===== src/rtl/br_hazard_ctrl_if.sv =====
// Pipeline <-> ID-stage branch hazard controller signal bundle.
// The pipeline side drives the stage state; the controller returns stall/forward/redirect.
interface br_hazard_ctrl_if;
  localparam int unsigned REG_W = 5;
  localparam int unsigned FWD_W = 2;
  localparam int unsigned CNT_W = 32;

  logic             id_valid;
  logic             id_is_br;
  logic             id_use_rs;
  logic             id_use_rt;
  logic [REG_W-1:0] id_rs;
  logic [REG_W-1:0] id_rt;
  logic             ex_wen;
  logic             ex_load;
  logic [REG_W-1:0] ex_rd;
  logic             mem_wen;
  logic             mem_load;
  logic [REG_W-1:0] mem_rd;
  logic             wb_wen;
  logic [REG_W-1:0] wb_rd;
  logic             br_flag;
  logic             flush;

  logic             stall;
  logic             idex_bubble;
  logic [FWD_W-1:0] fwd_a;
  logic [FWD_W-1:0] fwd_b;
  logic             pc_redirect;
  logic [CNT_W-1:0] stall_cnt;
  logic [CNT_W-1:0] taken_cnt;

  modport master (
    output id_valid, id_is_br, id_use_rs, id_use_rt, id_rs, id_rt,
           ex_wen, ex_load, ex_rd, mem_wen, mem_load, mem_rd,
           wb_wen, wb_rd, br_flag, flush,
    input  stall, idex_bubble, fwd_a, fwd_b, pc_redirect, stall_cnt, taken_cnt
  );

  modport slave (
    input  id_valid, id_is_br, id_use_rs, id_use_rt, id_rs, id_rt,
           ex_wen, ex_load, ex_rd, mem_wen, mem_load, mem_rd,
           wb_wen, wb_rd, br_flag, flush,
    output stall, idex_bubble, fwd_a, fwd_b, pc_redirect, stall_cnt, taken_cnt
  );
endinterface


===== src/rtl/br_hazard_ctrl.sv =====
// ID-stage branch hazard controller: stalls branches/jr whose operands are not
// yet available, picks comparator forwarding sources, gates the redirect and
// keeps saturating stall/taken counters.
module br_hazard_ctrl (
  input  logic            clk,
  input  logic            rst,
  br_hazard_ctrl_if.slave bus
);
  localparam int unsigned REG_W = 5;
  localparam int unsigned FWD_W = 2;
  localparam int unsigned HZ_W  = 2;
  localparam int unsigned CNT_W = 32;

  localparam logic [FWD_W-1:0] FWD_RF  = FWD_W'(0);
  localparam logic [FWD_W-1:0] FWD_MEM = FWD_W'(1);
  localparam logic [FWD_W-1:0] FWD_WB  = FWD_W'(2);
  localparam logic [CNT_W-1:0] CNT_MAX = '1;

  typedef enum logic {RUN = 1'b0, HOLD = 1'b1} state_t;

  state_t            state_q;
  logic [HZ_W-1:0]   cnt_q;
  logic [CNT_W-1:0]  stall_cnt_q;
  logic [CNT_W-1:0]  taken_cnt_q;

  logic              rs_live;
  logic              rt_live;
  logic [HZ_W-1:0]   need_rs;
  logic [HZ_W-1:0]   need_rt;
  logic [HZ_W-1:0]   hazard;
  logic              stall_c;
  logic              redirect_c;

  // Cycles a live source must wait for its producer in EX or MEM.
  function automatic logic [HZ_W-1:0] need_cycles(
    input logic             live,
    input logic [REG_W-1:0] r,
    input logic             ex_wen, ex_load,
    input logic [REG_W-1:0] ex_rd,
    input logic             mem_wen, mem_load,
    input logic [REG_W-1:0] mem_rd
  );
    logic [HZ_W-1:0] n;
    n = HZ_W'(0);
    if (live) begin
      if (ex_wen && ex_rd == r)            n = ex_load ? HZ_W'(2) : HZ_W'(1);
      else if (mem_wen && mem_load && mem_rd == r) n = HZ_W'(1);
    end
    return n;
  endfunction

  // Comparator operand source; register 0 always reads the register file.
  function automatic logic [FWD_W-1:0] fwd_sel(
    input logic [REG_W-1:0] r,
    input logic             mem_wen, mem_load,
    input logic [REG_W-1:0] mem_rd,
    input logic             wb_wen,
    input logic [REG_W-1:0] wb_rd
  );
    logic [FWD_W-1:0] f;
    f = FWD_RF;
    if (r != '0) begin
      if (mem_wen && !mem_load && mem_rd == r) f = FWD_MEM;
      else if (wb_wen && wb_rd == r)           f = FWD_WB;
    end
    return f;
  endfunction

  // Hazard depth as the worse of the two sources.
  always_comb begin
    rs_live = bus.id_valid && bus.id_is_br && bus.id_use_rs && (bus.id_rs != '0);
    rt_live = bus.id_valid && bus.id_is_br && bus.id_use_rt && (bus.id_rt != '0);
    need_rs = need_cycles(rs_live, bus.id_rs, bus.ex_wen, bus.ex_load, bus.ex_rd,
                          bus.mem_wen, bus.mem_load, bus.mem_rd);
    need_rt = need_cycles(rt_live, bus.id_rt, bus.ex_wen, bus.ex_load, bus.ex_rd,
                          bus.mem_wen, bus.mem_load, bus.mem_rd);
    hazard  = (need_rs > need_rt) ? need_rs : need_rt;
  end

  // Same-cycle stall, bubble, forwarding and redirect; flush overrides all.
  always_comb begin
    stall_c    = 1'b0;
    redirect_c = 1'b0;
    if (!bus.flush) begin
      stall_c    = (state_q == HOLD) || (hazard != '0);
      redirect_c = bus.br_flag && bus.id_valid && bus.id_is_br &&
                   (state_q == RUN) && (hazard == '0);
    end
    bus.stall       = stall_c;
    bus.idex_bubble = stall_c;
    bus.pc_redirect = redirect_c;
    bus.fwd_a       = fwd_sel(bus.id_rs, bus.mem_wen, bus.mem_load, bus.mem_rd,
                              bus.wb_wen, bus.wb_rd);
    bus.fwd_b       = fwd_sel(bus.id_rt, bus.mem_wen, bus.mem_load, bus.mem_rd,
                              bus.wb_wen, bus.wb_rd);
    bus.stall_cnt   = stall_cnt_q;
    bus.taken_cnt   = taken_cnt_q;
  end

  // RUN/HOLD sequencing: a load in EX holds one extra cycle via cnt.
  always_ff @(posedge clk or posedge rst) begin
    if (rst) begin
      state_q <= RUN;
      cnt_q   <= '0;
    end else if (bus.flush) begin
      state_q <= RUN;
      cnt_q   <= '0;
    end else begin
      case (state_q)
        RUN: begin
          if (hazard == HZ_W'(2)) begin
            cnt_q   <= HZ_W'(1);
            state_q <= HOLD;
          end
        end
        HOLD: begin
          cnt_q <= (cnt_q == '0) ? '0 : cnt_q - HZ_W'(1);
          if (cnt_q <= HZ_W'(1)) state_q <= RUN;
        end
        default: begin
          state_q <= RUN;
          cnt_q   <= '0;
        end
      endcase
    end
  end

  // Saturating performance counters.
  always_ff @(posedge clk or posedge rst) begin
    if (rst) begin
      stall_cnt_q <= '0;
      taken_cnt_q <= '0;
    end else begin
      if (stall_c && stall_cnt_q != CNT_MAX)    stall_cnt_q <= stall_cnt_q + CNT_W'(1);
      if (redirect_c && taken_cnt_q != CNT_MAX) taken_cnt_q <= taken_cnt_q + CNT_W'(1);
    end
  end

endmodule


===== src/flat_wrapper.sv =====
// flat-port wrapper written by rule: the top's interface ports become plain ports
module br_hazard_ctrl_flat 
  (clk, rst, bus_id_valid, bus_id_is_br, bus_id_use_rs, bus_id_use_rt, bus_id_rs, bus_id_rt, bus_ex_wen, bus_ex_load, bus_ex_rd, bus_mem_wen, bus_mem_load, bus_mem_rd, bus_wb_wen, bus_wb_rd, bus_br_flag, bus_flush, bus_stall, bus_idex_bubble, bus_fwd_a, bus_fwd_b, bus_pc_redirect, bus_stall_cnt, bus_taken_cnt);
  br_hazard_ctrl_if bus_i ();
  input  logic clk;
  input  logic rst;
  input wire logic [$bits(bus_i.id_valid)-1:0] bus_id_valid;
  input wire logic [$bits(bus_i.id_is_br)-1:0] bus_id_is_br;
  input wire logic [$bits(bus_i.id_use_rs)-1:0] bus_id_use_rs;
  input wire logic [$bits(bus_i.id_use_rt)-1:0] bus_id_use_rt;
  input wire logic [$bits(bus_i.id_rs)-1:0] bus_id_rs;
  input wire logic [$bits(bus_i.id_rt)-1:0] bus_id_rt;
  input wire logic [$bits(bus_i.ex_wen)-1:0] bus_ex_wen;
  input wire logic [$bits(bus_i.ex_load)-1:0] bus_ex_load;
  input wire logic [$bits(bus_i.ex_rd)-1:0] bus_ex_rd;
  input wire logic [$bits(bus_i.mem_wen)-1:0] bus_mem_wen;
  input wire logic [$bits(bus_i.mem_load)-1:0] bus_mem_load;
  input wire logic [$bits(bus_i.mem_rd)-1:0] bus_mem_rd;
  input wire logic [$bits(bus_i.wb_wen)-1:0] bus_wb_wen;
  input wire logic [$bits(bus_i.wb_rd)-1:0] bus_wb_rd;
  input wire logic [$bits(bus_i.br_flag)-1:0] bus_br_flag;
  input wire logic [$bits(bus_i.flush)-1:0] bus_flush;
  output wire logic [$bits(bus_i.stall)-1:0] bus_stall;
  output wire logic [$bits(bus_i.idex_bubble)-1:0] bus_idex_bubble;
  output wire logic [$bits(bus_i.fwd_a)-1:0] bus_fwd_a;
  output wire logic [$bits(bus_i.fwd_b)-1:0] bus_fwd_b;
  output wire logic [$bits(bus_i.pc_redirect)-1:0] bus_pc_redirect;
  output wire logic [$bits(bus_i.stall_cnt)-1:0] bus_stall_cnt;
  output wire logic [$bits(bus_i.taken_cnt)-1:0] bus_taken_cnt;
  assign bus_i.id_valid = bus_id_valid;
  assign bus_i.id_is_br = bus_id_is_br;
  assign bus_i.id_use_rs = bus_id_use_rs;
  assign bus_i.id_use_rt = bus_id_use_rt;
  assign bus_i.id_rs = bus_id_rs;
  assign bus_i.id_rt = bus_id_rt;
  assign bus_i.ex_wen = bus_ex_wen;
  assign bus_i.ex_load = bus_ex_load;
  assign bus_i.ex_rd = bus_ex_rd;
  assign bus_i.mem_wen = bus_mem_wen;
  assign bus_i.mem_load = bus_mem_load;
  assign bus_i.mem_rd = bus_mem_rd;
  assign bus_i.wb_wen = bus_wb_wen;
  assign bus_i.wb_rd = bus_wb_rd;
  assign bus_i.br_flag = bus_br_flag;
  assign bus_i.flush = bus_flush;
  assign bus_stall = bus_i.stall;
  assign bus_idex_bubble = bus_i.idex_bubble;
  assign bus_fwd_a = bus_i.fwd_a;
  assign bus_fwd_b = bus_i.fwd_b;
  assign bus_pc_redirect = bus_i.pc_redirect;
  assign bus_stall_cnt = bus_i.stall_cnt;
  assign bus_taken_cnt = bus_i.taken_cnt;
  br_hazard_ctrl u_core (.clk(clk), .rst(rst), .bus(bus_i));
endmodule

===== config.mk =====
export PLATFORM = asap7
export DESIGN_NAME = br_hazard_ctrl_flat
export DESIGN_NICKNAME = d
export VERILOG_FILES = /design/src/rtl/br_hazard_ctrl_if.sv /design/src/rtl/br_hazard_ctrl.sv /design/src/flat_wrapper.sv
export SDC_FILE = /design/constraint.sdc
export NUM_CORES = 1
export LEC_CHECK = 0
export ABC_AREA = 1
export BUFFER_PORTS_ARGS = -buffer_cell BUFx2_ASAP7_75t_R
export CORE_MARGIN = 1.2
export CORE_UTILIZATION = 58
export CORNER = BC
export DETAILED_ROUTE_END_ITERATION = 8
export PLACE_DENSITY = 0.93
export SYNTH_ARGS = -nofsm -noshare
export SYNTH_HDL_FRONTEND = slang
export SYNTH_SLANG_ARGS = --single-unit

===== constraint.sdc =====
# times in ps, capacitances in fF
create_clock -name clk -period 365 [get_ports clk]
set_clock_uncertainty 15 [all_clocks]
set_input_delay 18.25 -clock clk [delete_from_list [all_inputs] [get_ports clk]]
set_output_delay 18.25 -clock clk [all_outputs]
set_load 1 [all_outputs]

==> reports/summary.txt, run 1 <==
depth of the CTS H-tree: 3
internal power: 0.3849 mW
setup TNS: 0 ps
R2R depth: 12
M4 routed WL: 159 um
switching power: 0.2121 mW
VDD IR max: 0.003254 V
M2 wire length: 545 um
Critical Path Sink Type: flop
cell family with most CP delay: simple AND/OR/NAND/NOR gates
1st-iter DRT viols: 80
crit-path max FO: 10
setup bufs post-CTS: 0
Final Max Tran Viols: 0
CP arrival: 337 ps
post-CTS resize count: 0
share of cells above drive strength 1: 36.70%
sequential fraction of design power: 33.8%
most used cell, CP: NOR2x2
top cell type's share of synthesized area: 30.62%
critical path required time: 384 ps
Slew HR: 28.12%
DRC: 0
worst r2r dst: u_core.bus.stall_cnt[6]
pin count of the biggest net entering global routing: 68
Synth top cells by count: NAND2x1, INVx1, DFFASRHQNx1
final setup fails: 0
post-synthesis sequential area ratio: 30.62%
Post-Syn Area: 82.96 um^2
top_reg_cell synth: DFFASRHQNx1
Non-Filler Cell Area, Final: 97.92 um^2
first-pass GRT wire length: 2568 um
placer congestion estimate: 0.5247
crit path kind: flop to flop
antenna cells: 0
yosys warns: 1
Die X: 14.36 um
grt ovf: 0
Area Overhead vs Synth: 18.03%
Final period util: 87.25%
Worst Hold Slack: 3.781 ps
Root Buffer: BUFx4
I/O pins: 109
clock sinks: 67
M3 wire length: 802 um
Slowest Stage Delay on Critical Path: 57 ps
P_leak: 56.13 nW
DR vias: 5,718
DR WL/cell: 1.752 um
Final Non-Filler Cells: 887
Avg Inst Size Synth: 0.1362 um^2
Buf/Inv on CP: 1
core area: 137.9 um^2
CTS tree: done
die area: 206.2 um^2
Combinational Power Share: 27.6%
CP max-delay cell: DFFASRHQNx1
clock slew at reported path FFs: 19 ps
worst skew pair latency: 48 ps
CTS max path bufs: 2
PortBufs: 108
Die Y: 14.36 um
Async SR Flop Fraction: 100.0%
row cnt: 43
fmax: 3140 MHz
synth top area cells: DFFASRHQNx1, NAND2x1, XOR2x2
GRT M3 Usage: 19.55%
final WL: 1554 um
GRT Resource Usage Total: 9.368%
RSZ-0062 raised after global routing: no
M4 usage: 3.411%
initial core utilization: 60.15%
PwrDens: 6098 nW/um^2
CTS hold repair buffers: 8
slew of the pin with the lowest slew margin: 230.0 ps
Mapped Cells: 609
power share of the clock group: 38.6%
GR Layer Usage M2: 19.86%
Hold Crit Class: input pin to async pin
Max-Cap Viols: 0
Num CTS Buffers: 9
outcome: finished, final reports clean
GR peak layer: M2
top cell type by total area after synthesis: DFFASRHQNx1
min Tclk post-route: 318.4 ps
most frequent cell after synthesis: NAND2x1
Avg Vias per Cell: 6.446
cells along the critical path: NOR2x2, NAND2x2, NOR2x2, AND2x4, NAND3x2, NOR2x2, NAND2x2, NOR2x2, NOR2x2, BUFx3, NAND2x2, NAND2x2
final hold violations: 0
nets: 834
Critical Path Start Type: flop
ANT nets after route: 0
First-pass DRT Iterations: 3
Net Sw Frac: 35.52%
dpl cells: 863
vias in the first global route: 5,435
register-to-register setup slack: 47 ps
worst r2r src: u_core.bus.stall_cnt[0]
#FFs+latches synth: 67
Netlist cell types: 39
Area after DPL: 95.37 um^2
DP Wirelength: 1245 um
layout by cell type (no fill, tap or decap), drive strengths merged:
cell type  netlist  layout
OAI22            1       1
AOI211           1       1
OR5              1       1
TIEHI            1      67
NAND3           16      16
NOR2            54      54
XOR2            63      63
OR3              3       3
OA21             4       4
AOI21           13      13
AO21             1       1
AND3            16      16
INV             91      95
AND2             9       9
BUF             12     134
AND4             8       8
OR4              7       7
NOR3             9       9
XNOR2           19      19
AND5             1       1
DFFASRHQN       67      67
AOI22            1       1
NAND2          170     170
OAI21           40      40
AO221            1       1
power by group through the flow:
stage               sequential (mW)  combinational, mW  clock [mW]
floorplan                     0.205              0.125           0
global placement              0.206              0.161           0
detailed placement            0.207              0.163           0
CTS                           0.202              0.165       0.234
global route                  0.202              0.172       0.243
finish                        0.202              0.165       0.231
layer usage:
metal | vias up | share of wire [%]
M5 | 0 | 3.0
M3 | 349 | 52
M1 | 2176 | -
M7 | - | 0
M4 | 57 | 10
M2 | 3136 | 35
M6 | 0 | 0
metrics by stage:
| step | util [%] | power (mW) | setup WS (ps) |
|---|---|---|---|
| 2_1_floorplan | - | 0.3299 | 88.77 |
| 3_3_place_gp | 69.14 | 0.3675 | 56.92 |
| 3_5_place_dp | 69.14 | 0.3704 | 49.98 |
| 4_1_cts | 70.99 | 0.6014 | 46.51 |
| 5_1_grt | 70.99 | 0.6176 | 37.51 |
| 6_report | 70.99 | 0.5971 | 46.55 |
cells by family (layout without fill, tap and decap cells):
logic type	Yosys count	after routing	share of synthesized area, %
AOI/OAI and AO/OA	62	62	8.787
and+or+nand+nor	294	294	37.64
DFF	67	67	30.62
other	1	67	0.05272
buffers and inverters	103	229	7.047
xor gates and xnor gates	82	82	15.85
sequential cells by signal, summed over array words and instances (netlist names):
signal,cells
u_core.bus.taken_cnt,32
u_core.state_q,1
u_core.cnt_q,2
u_core.bus.stall_cnt,32
final cells by class:
type	count	area, um^2
clock inverter	4	0.3499
clock buffer	12	1.618
timing repair buffer	122	9.156
fill	640	40.01
multi-input combinational	438	51.67
tie	67	2.931
tap	86	2.508
sequential	67	25.40
inverter	91	4.287
worst max path at each step:
stage,startpoint,to,depth (start not counted)
finish,u_core.bus.stall_cnt[0],u_core.bus.stall_cnt[6],12
global route,u_core.bus.stall_cnt[0],u_core.bus.stall_cnt[6],12
CTS,u_core.bus.stall_cnt[0],u_core.bus.stall_cnt[10],12
detailed placement,u_core.bus.stall_cnt[0],u_core.bus.stall_cnt[10],12
global placement,u_core.bus.stall_cnt[0],u_core.bus.stall_cnt[6],12
floorplan,u_core.bus.stall_cnt[0],u_core.bus.stall_cnt[15],12
worst register-to-register path, stage by stage (launching register included):
cell and delay (ps):
DFFASRHQNx1 57, NOR2x2 19, NAND2x2 16, NOR2x2 13
AND2x4 17, NAND3x2 15, NOR2x2 21, NAND2x2 19
NOR2x2 21, NOR2x2 38, BUFx3 33, NAND2x2 11
NAND2x2 8
Power figures use the tool's default switching activity.
==> run 2: changes to the inputs <==
Settings changed: CORE_UTILIZATION 58 to 60, PLACE_DENSITY 0.93 to 0.95, SKIP_LAST_GASP set to 1.
Clock period 365 ps to 385 ps, I/O delays scaled along.
==> reports/summary.txt, run 2 (synthesis results as in run 1) <==
outcome: finished, final reports clean
die area: 200.4 um^2 (-2.8%)
CTS max path bufs: 2 (unchanged)
clock slew at reported path FFs: 16 ps (-2 ps)
grt ovf: 0 (unchanged)
1st-iter DRT viols: 115 (+44%)
Final Max Tran Viols: 0 (unchanged)
DP Wirelength: 1249 um (+0.26%)
DP Worst Slack: 67.13 ps (+17.15 ps)
worst r2r dst: u_core.bus.stall_cnt[13]
depth of the CTS H-tree: 3 (unchanged)
CP arrival: 345 ps (+8 ps)
Final period util: 84.80% (-2.4 points)
first-pass GRT wire length: 2578 um (+0.39%)
fmax: 3063 MHz (-2.5%)
R2R depth: 12 (unchanged)
First-pass DRT Iterations: 4 (+1)
worst r2r src: u_core.bus.stall_cnt[0]
core area: 132.3 um^2 (-4.1%)
post-CTS resize count: 0 (unchanged)
DRC: 0 (unchanged)
Hold Crit Class: input pin to flop
CP endpoint: u_core.bus.stall_cnt[13]
CP max-delay cell: DFFASRHQNx1
most used cell, CP: NOR2x2
crit path kind: flop to flop
Critical Path Start Type: flop
critical path required time: 404 ps (+20 ps)
hold-critical path depth: 5
final hold violations: 0 (unchanged)
Die Y: 14.16 um (-1.4%)
Slowest Stage Delay on Critical Path: 57 ps (about the same)
pin count of the biggest net entering global routing: 68 (unchanged)
DR vias: 5,601 (-2.0%)
PortBufs: 108 (unchanged)
VDD IR max: 0.002912 V (-11%)
final setup fails: 0 (unchanged)
CTS tree: done
initial core utilization: 62.72% (+2.6 points)
I/O pins: 109 (unchanged)
Avg Vias per Cell: 6.350 (-1.5%)
Slew HR: 23.88% (-4.2 points)
antenna cells: 0 (unchanged)
row cnt: 42 (-2.3%)
PwrDens: 5839 nW/um^2 (-4.2%)
Root Buffer: BUFx4
Critical Path Sink Type: flop
RSZ-0062 raised after global routing: no
CP Launch Point: u_core.bus.stall_cnt[0]
fin util: 73.80% (+2.8 points)
most frequent cells in the layout: NAND2x1, BUFx2, INVx1, DFFASRHQNx1, TIEHIx1
clock sinks: 67 (unchanged)
Num CTS Buffers: 9 (unchanged)
placer congestion estimate: 0.5563 (+6.0%)
Max-Cap Viols: 0 (unchanged)
setup TNS: 0 ps (unchanged)
GRT Resource Usage Total: 9.909% (+0.54 points)
share of cells above drive strength 1: 36.47% (-0.24 points)
Die X: 14.16 um (-1.4%)
register-to-register setup slack: 59 ps (+12 ps)
P_leak: 55.75 nW (-0.69%)
final worst slack: 58.52 ps (+11.97 ps)
slew of the pin with the lowest slew margin: 243.6 ps (+13.55 ps)
vias in the first global route: 5,480 (+0.83%)
nets: 831 (-0.36%)
min Tclk post-route: 326.5 ps (+8.030 ps)
ANT nets after route: 0 (unchanged)
worst skew pair latency: 47 ps (about the same)
final WL: 1547 um (-0.45%)
Area Overhead vs Synth: 17.66%
startpoint of the worst hold path: bus_ex_load
crit-path max FO: 13 (+3)
cells along the critical path: NOR2x2, NAND2x2, NOR2x2, AND2x4, NAND3x2, NOR2x2, NAND2x2, NOR2x2, NOR2x2, BUFx3, NAND2x2, NAND2x2
DR WL/cell: 1.754 um (+0.11%)
commonest non-fill, non-tap cell in the layout: NAND2x1
run 2: cell count changes in the layout (fill, tap and decap cells not counted):
cell    delta
BUFx12     -2
BUFx2      -1
BUFx8      +4
BUFx3      -1
INVx4      -2
BUFx6f     -1
run 2: worst min-delay path by stage:
stage and end:
2_1_floorplan u_core.cnt_q[0], 3_3_place_gp u_core.cnt_q[1], 3_5_place_dp u_core.cnt_q[1], 4_1_cts u_core.state_q, 5_1_grt u_core.state_q, 6_report u_core.state_q
run 2: layout make-up:
class / instances / area, um^2
tap: 84 / 2.449
sequential: 67 / 25.40
timing repair buffer: 119 / 8.850
tie: 67 / 2.931
multi-input combinational: 438 / 51.67
inverter: 91 / 4.287
fill: 605 / 34.66
clock buffer: 14 / 1.852
clock inverter: 2 / 0.1750
run 2: layer usage:
metal	vias up	routed length [um]	global-route usage (%)
M7	-	0	0
M6	0	0	0
M5	0	48	2.703
M4	57	158	3.631
M3	314	789	20.62
M2	3061	551	21.39
M1	2169	-	-
run 2: where the power goes:
part | switching, mW | total (mW) | leakage, nW | internal, mW
clock | 0.0988 | 0.222 | 1.65 | 0.123
combinational | 0.0802 | 0.157 | 47.3 | 0.0765
sequential | 0.0177 | 0.192 | 6.83 | 0.174
total | 0.197 | 0.570 | 55.7 | 0.373
run 2: timing repair:
action / 4_1_cts / 5_1_grt
setup endpoints to repair: 0 / 0
hold buffers: 6 / 1
endpoints found under the hold margin: 6 / 1
setup buffers: 0 / 0
run 2: metrics by stage:
stage          power, mW  cells  hold WS, ps  instance area, um^2
6_report          0.5700    882        4.155                97.61
5_1_grt           0.5877    882        2.015                97.61
4_1_cts           0.5718    881       0.1376                97.54
3_5_place_dp      0.3514    859        23.35                95.08
3_3_place_gp      0.3488    859        22.80                95.08
2_1_floorplan     0.3128    675        13.39                85.85
run 2: critical path: cells and delay by family (launching register included):
kind / cells / cell delay (ps)
and+or+nand+nor: 11 / 195
buffers and inverters: 1 / 33
DFF: 1 / 57
==> run 3: changes to the inputs <==
Settings changed: CORE_UTILIZATION 60 to 52, PLACE_DENSITY 0.95 to 0.89.
Clock period 385 ps to 290 ps, I/O delays scaled along.
==> reports/summary.txt, run 3 (synthesis results as in run 1) <==
clock slew at reported path FFs: 18 ps (+2 ps)
final WL: 1549 um (+0.13%)
First-pass DRT Iterations: 4 (unchanged)
row cnt: 46 (+9.5%)
PwrDens: 7436 nW/um^2 (+27%)
RSZ-0062 raised after global routing: no
Max-Cap Viols: 0 (unchanged)
first-pass GRT wire length: 2532 um (-1.8%)
total power: 0.7431 mW (+30%)
PortBufs: 108 (unchanged)
DP Worst Slack: 11.92 ps (-55.21 ps)
M4 routed WL: 159 um (+0.63%)
setup TNS: 0 ps (unchanged)
Final Max Tran Viols: 0 (unchanged)
Final Non-Filler Cells: 914 (+3.6%)
CTS tree: done
DRC: 0 (unchanged)
Die Y: 15.03 um (+6.2%)
DR vias: 5,693 (+1.6%)
Final period util: 96.80% (+12 points)
most frequent cells in the layout: NAND2x1, BUFx2, INVx1, DFFASRHQNx1, TIEHIx1
DR WL/cell: 1.695 um (-3.4%)
fmax: 3562 MHz (+16%)
fin util: 63.95% (-9.9 points)
Root Buffer: BUFx4
slew of the pin with the lowest slew margin: 133.0 ps (-110.6 ps)
GRT Resource Usage Total: 8.517% (-1.4 points)
DP Wirelength: 1238 um (-0.85%)
worst skew pair latency: 47 ps (about the same)
clock sinks: 67 (unchanged)
depth of the CTS H-tree: 3 (unchanged)
P_leak: 58.50 nW (+4.9%)
CP arrival: 308 ps (-37 ps)
final worst slack: 9.286 ps (-49.24 ps)
1st-iter DRT viols: 145 (+26%)
outcome: finished, final reports clean
crit path kind: flop to flop
pin count of the biggest net entering global routing: 40 (-41%)
Num CTS Buffers: 9 (unchanged)
M3 wire length: 768 um (-2.7%)
final hold violations: 0 (unchanged)
Die X: 15.03 um (+6.2%)
min Tclk post-route: 280.7 ps (-45.76 ps)
ANT nets after route: 0 (unchanged)
core area: 156.3 um^2 (+18%)
Slew HR: 58.43% (+35 points)
die area: 225.9 um^2 (+13%)
share of cells above drive strength 1: 38.32% (+1.9 points)
Avg Vias per Cell: 6.229 (-1.9%)
final setup fails: 0 (unchanged)
initial core utilization: 53.09% (-9.6 points)
dpl cells: 880 (+2.4%)
Area Overhead vs Synth: 20.46%
VDD IR max: 0.002240 V (-23%)
crit-path max FO: 29 (+16)
Critical Path Sink Type: flop
critical path required time: 317 ps (-86 ps)
commonest non-fill, non-tap cell in the layout: NAND2x1
nets: 855 (+2.9%)
vias in the first global route: 5,351 (-2.4%)
grt ovf: 0 (unchanged)
CTS max path bufs: 2 (unchanged)
placer congestion estimate: 0.5833 (+4.9%)
Critical Path Start Type: flop
Hold Crit Class: input pin to async pin
antenna cells: 0 (unchanged)
M2 wire length: 572 um (+3.8%)
I/O pins: 109 (unchanged)
-- run 3: cell count changes in the layout (fill, tap and decap cells not counted), sizes merged --
cell | before | now
BUF | 133 | 154
INV | 93 | 96
-- run 3: through the flow --
step / hold WS [ps] / instance area, um^2
6_report: 2.952 / 99.93
5_1_grt: 4.061 / 99.93
4_1_cts: 2.211 / 99.06
3_5_place_dp: 23.19 / 96.74
3_3_place_gp: 22.78 / 96.74
2_1_floorplan: 8.638 / 85.85
-- run 3: worst paths after layout --
check                                         from                        to  slack (ps)  depth (start not counted)
setup / recovery           u_core.bus.taken_cnt[1]  u_core.bus.taken_cnt[13]           9                         10
hold / removal                                 rst   u_core.bus.stall_cnt[6]           3                          4
setup reg to reg           u_core.bus.taken_cnt[1]  u_core.bus.taken_cnt[13]           9                         10
hold reg to reg                    u_core.cnt_q[0]           u_core.cnt_q[1]          24                          1
max in group asynchronous                      rst           u_core.cnt_q[0]         183                          5
min in group clk                         bus_flush           u_core.cnt_q[1]           5                          5
-- run 3: layout make-up --
cell class / instances / area (um^2)
tie cells: 67 / 2.931
clock buffers: 11 / 1.327
well taps: 92 / 2.683
inverters: 91 / 4.287
flip-flops and latches: 67 / 25.40
clock inverters: 5 / 0.4082
fillers: 774 / 56.34
repair buffers: 143 / 11.23
multi-input cells: 438 / 51.67
-- run 3: repair_timing --
action | in CTS | in global routing
hold buffers | 8 | 0
setup buffers | 0 | 10
endpoints found under the setup margin | 0 | 19
hold endpoints to repair | 41 | 0
gates resized for setup | 0 | 0
-- run 3: critical path, stage by stage (launching register included) --
cell and delay [ps]:
DFFASRHQNx1 54, NOR3x1 30, NAND3x2 25, NOR3x2 18, NAND3x1 26, NOR3x1 27, INVx1 13, NAND2x1 9
BUFx6f 26, NAND2x1 16, NAND2x1 8
-- run 3: per-layer routing --
metal  GRT usage (%)  vias to the layer above  part of all wire [%]
M1                 -                     2217                     -
M2             18.85                     3116                    37
M3             16.96                      300                    50
M4             3.120                       60                    10
M5             2.656                        0                   3.1
M6                 0                        0                     0
M7                 0                        -                     0
-- run 3: where the power goes --
| part | total, mW | leakage [nW] | internal [mW] | switching, mW |
|---|---|---|---|---|
| Combinational | 0.234 | 50.3 | 0.119 | 0.115 |
| Clock | 0.259 | 1.36 | 0.123 | 0.136 |
| Sequential | 0.250 | 6.83 | 0.231 | 0.0196 |
| Total | 0.743 | 58.5 | 0.472 | 0.271 |
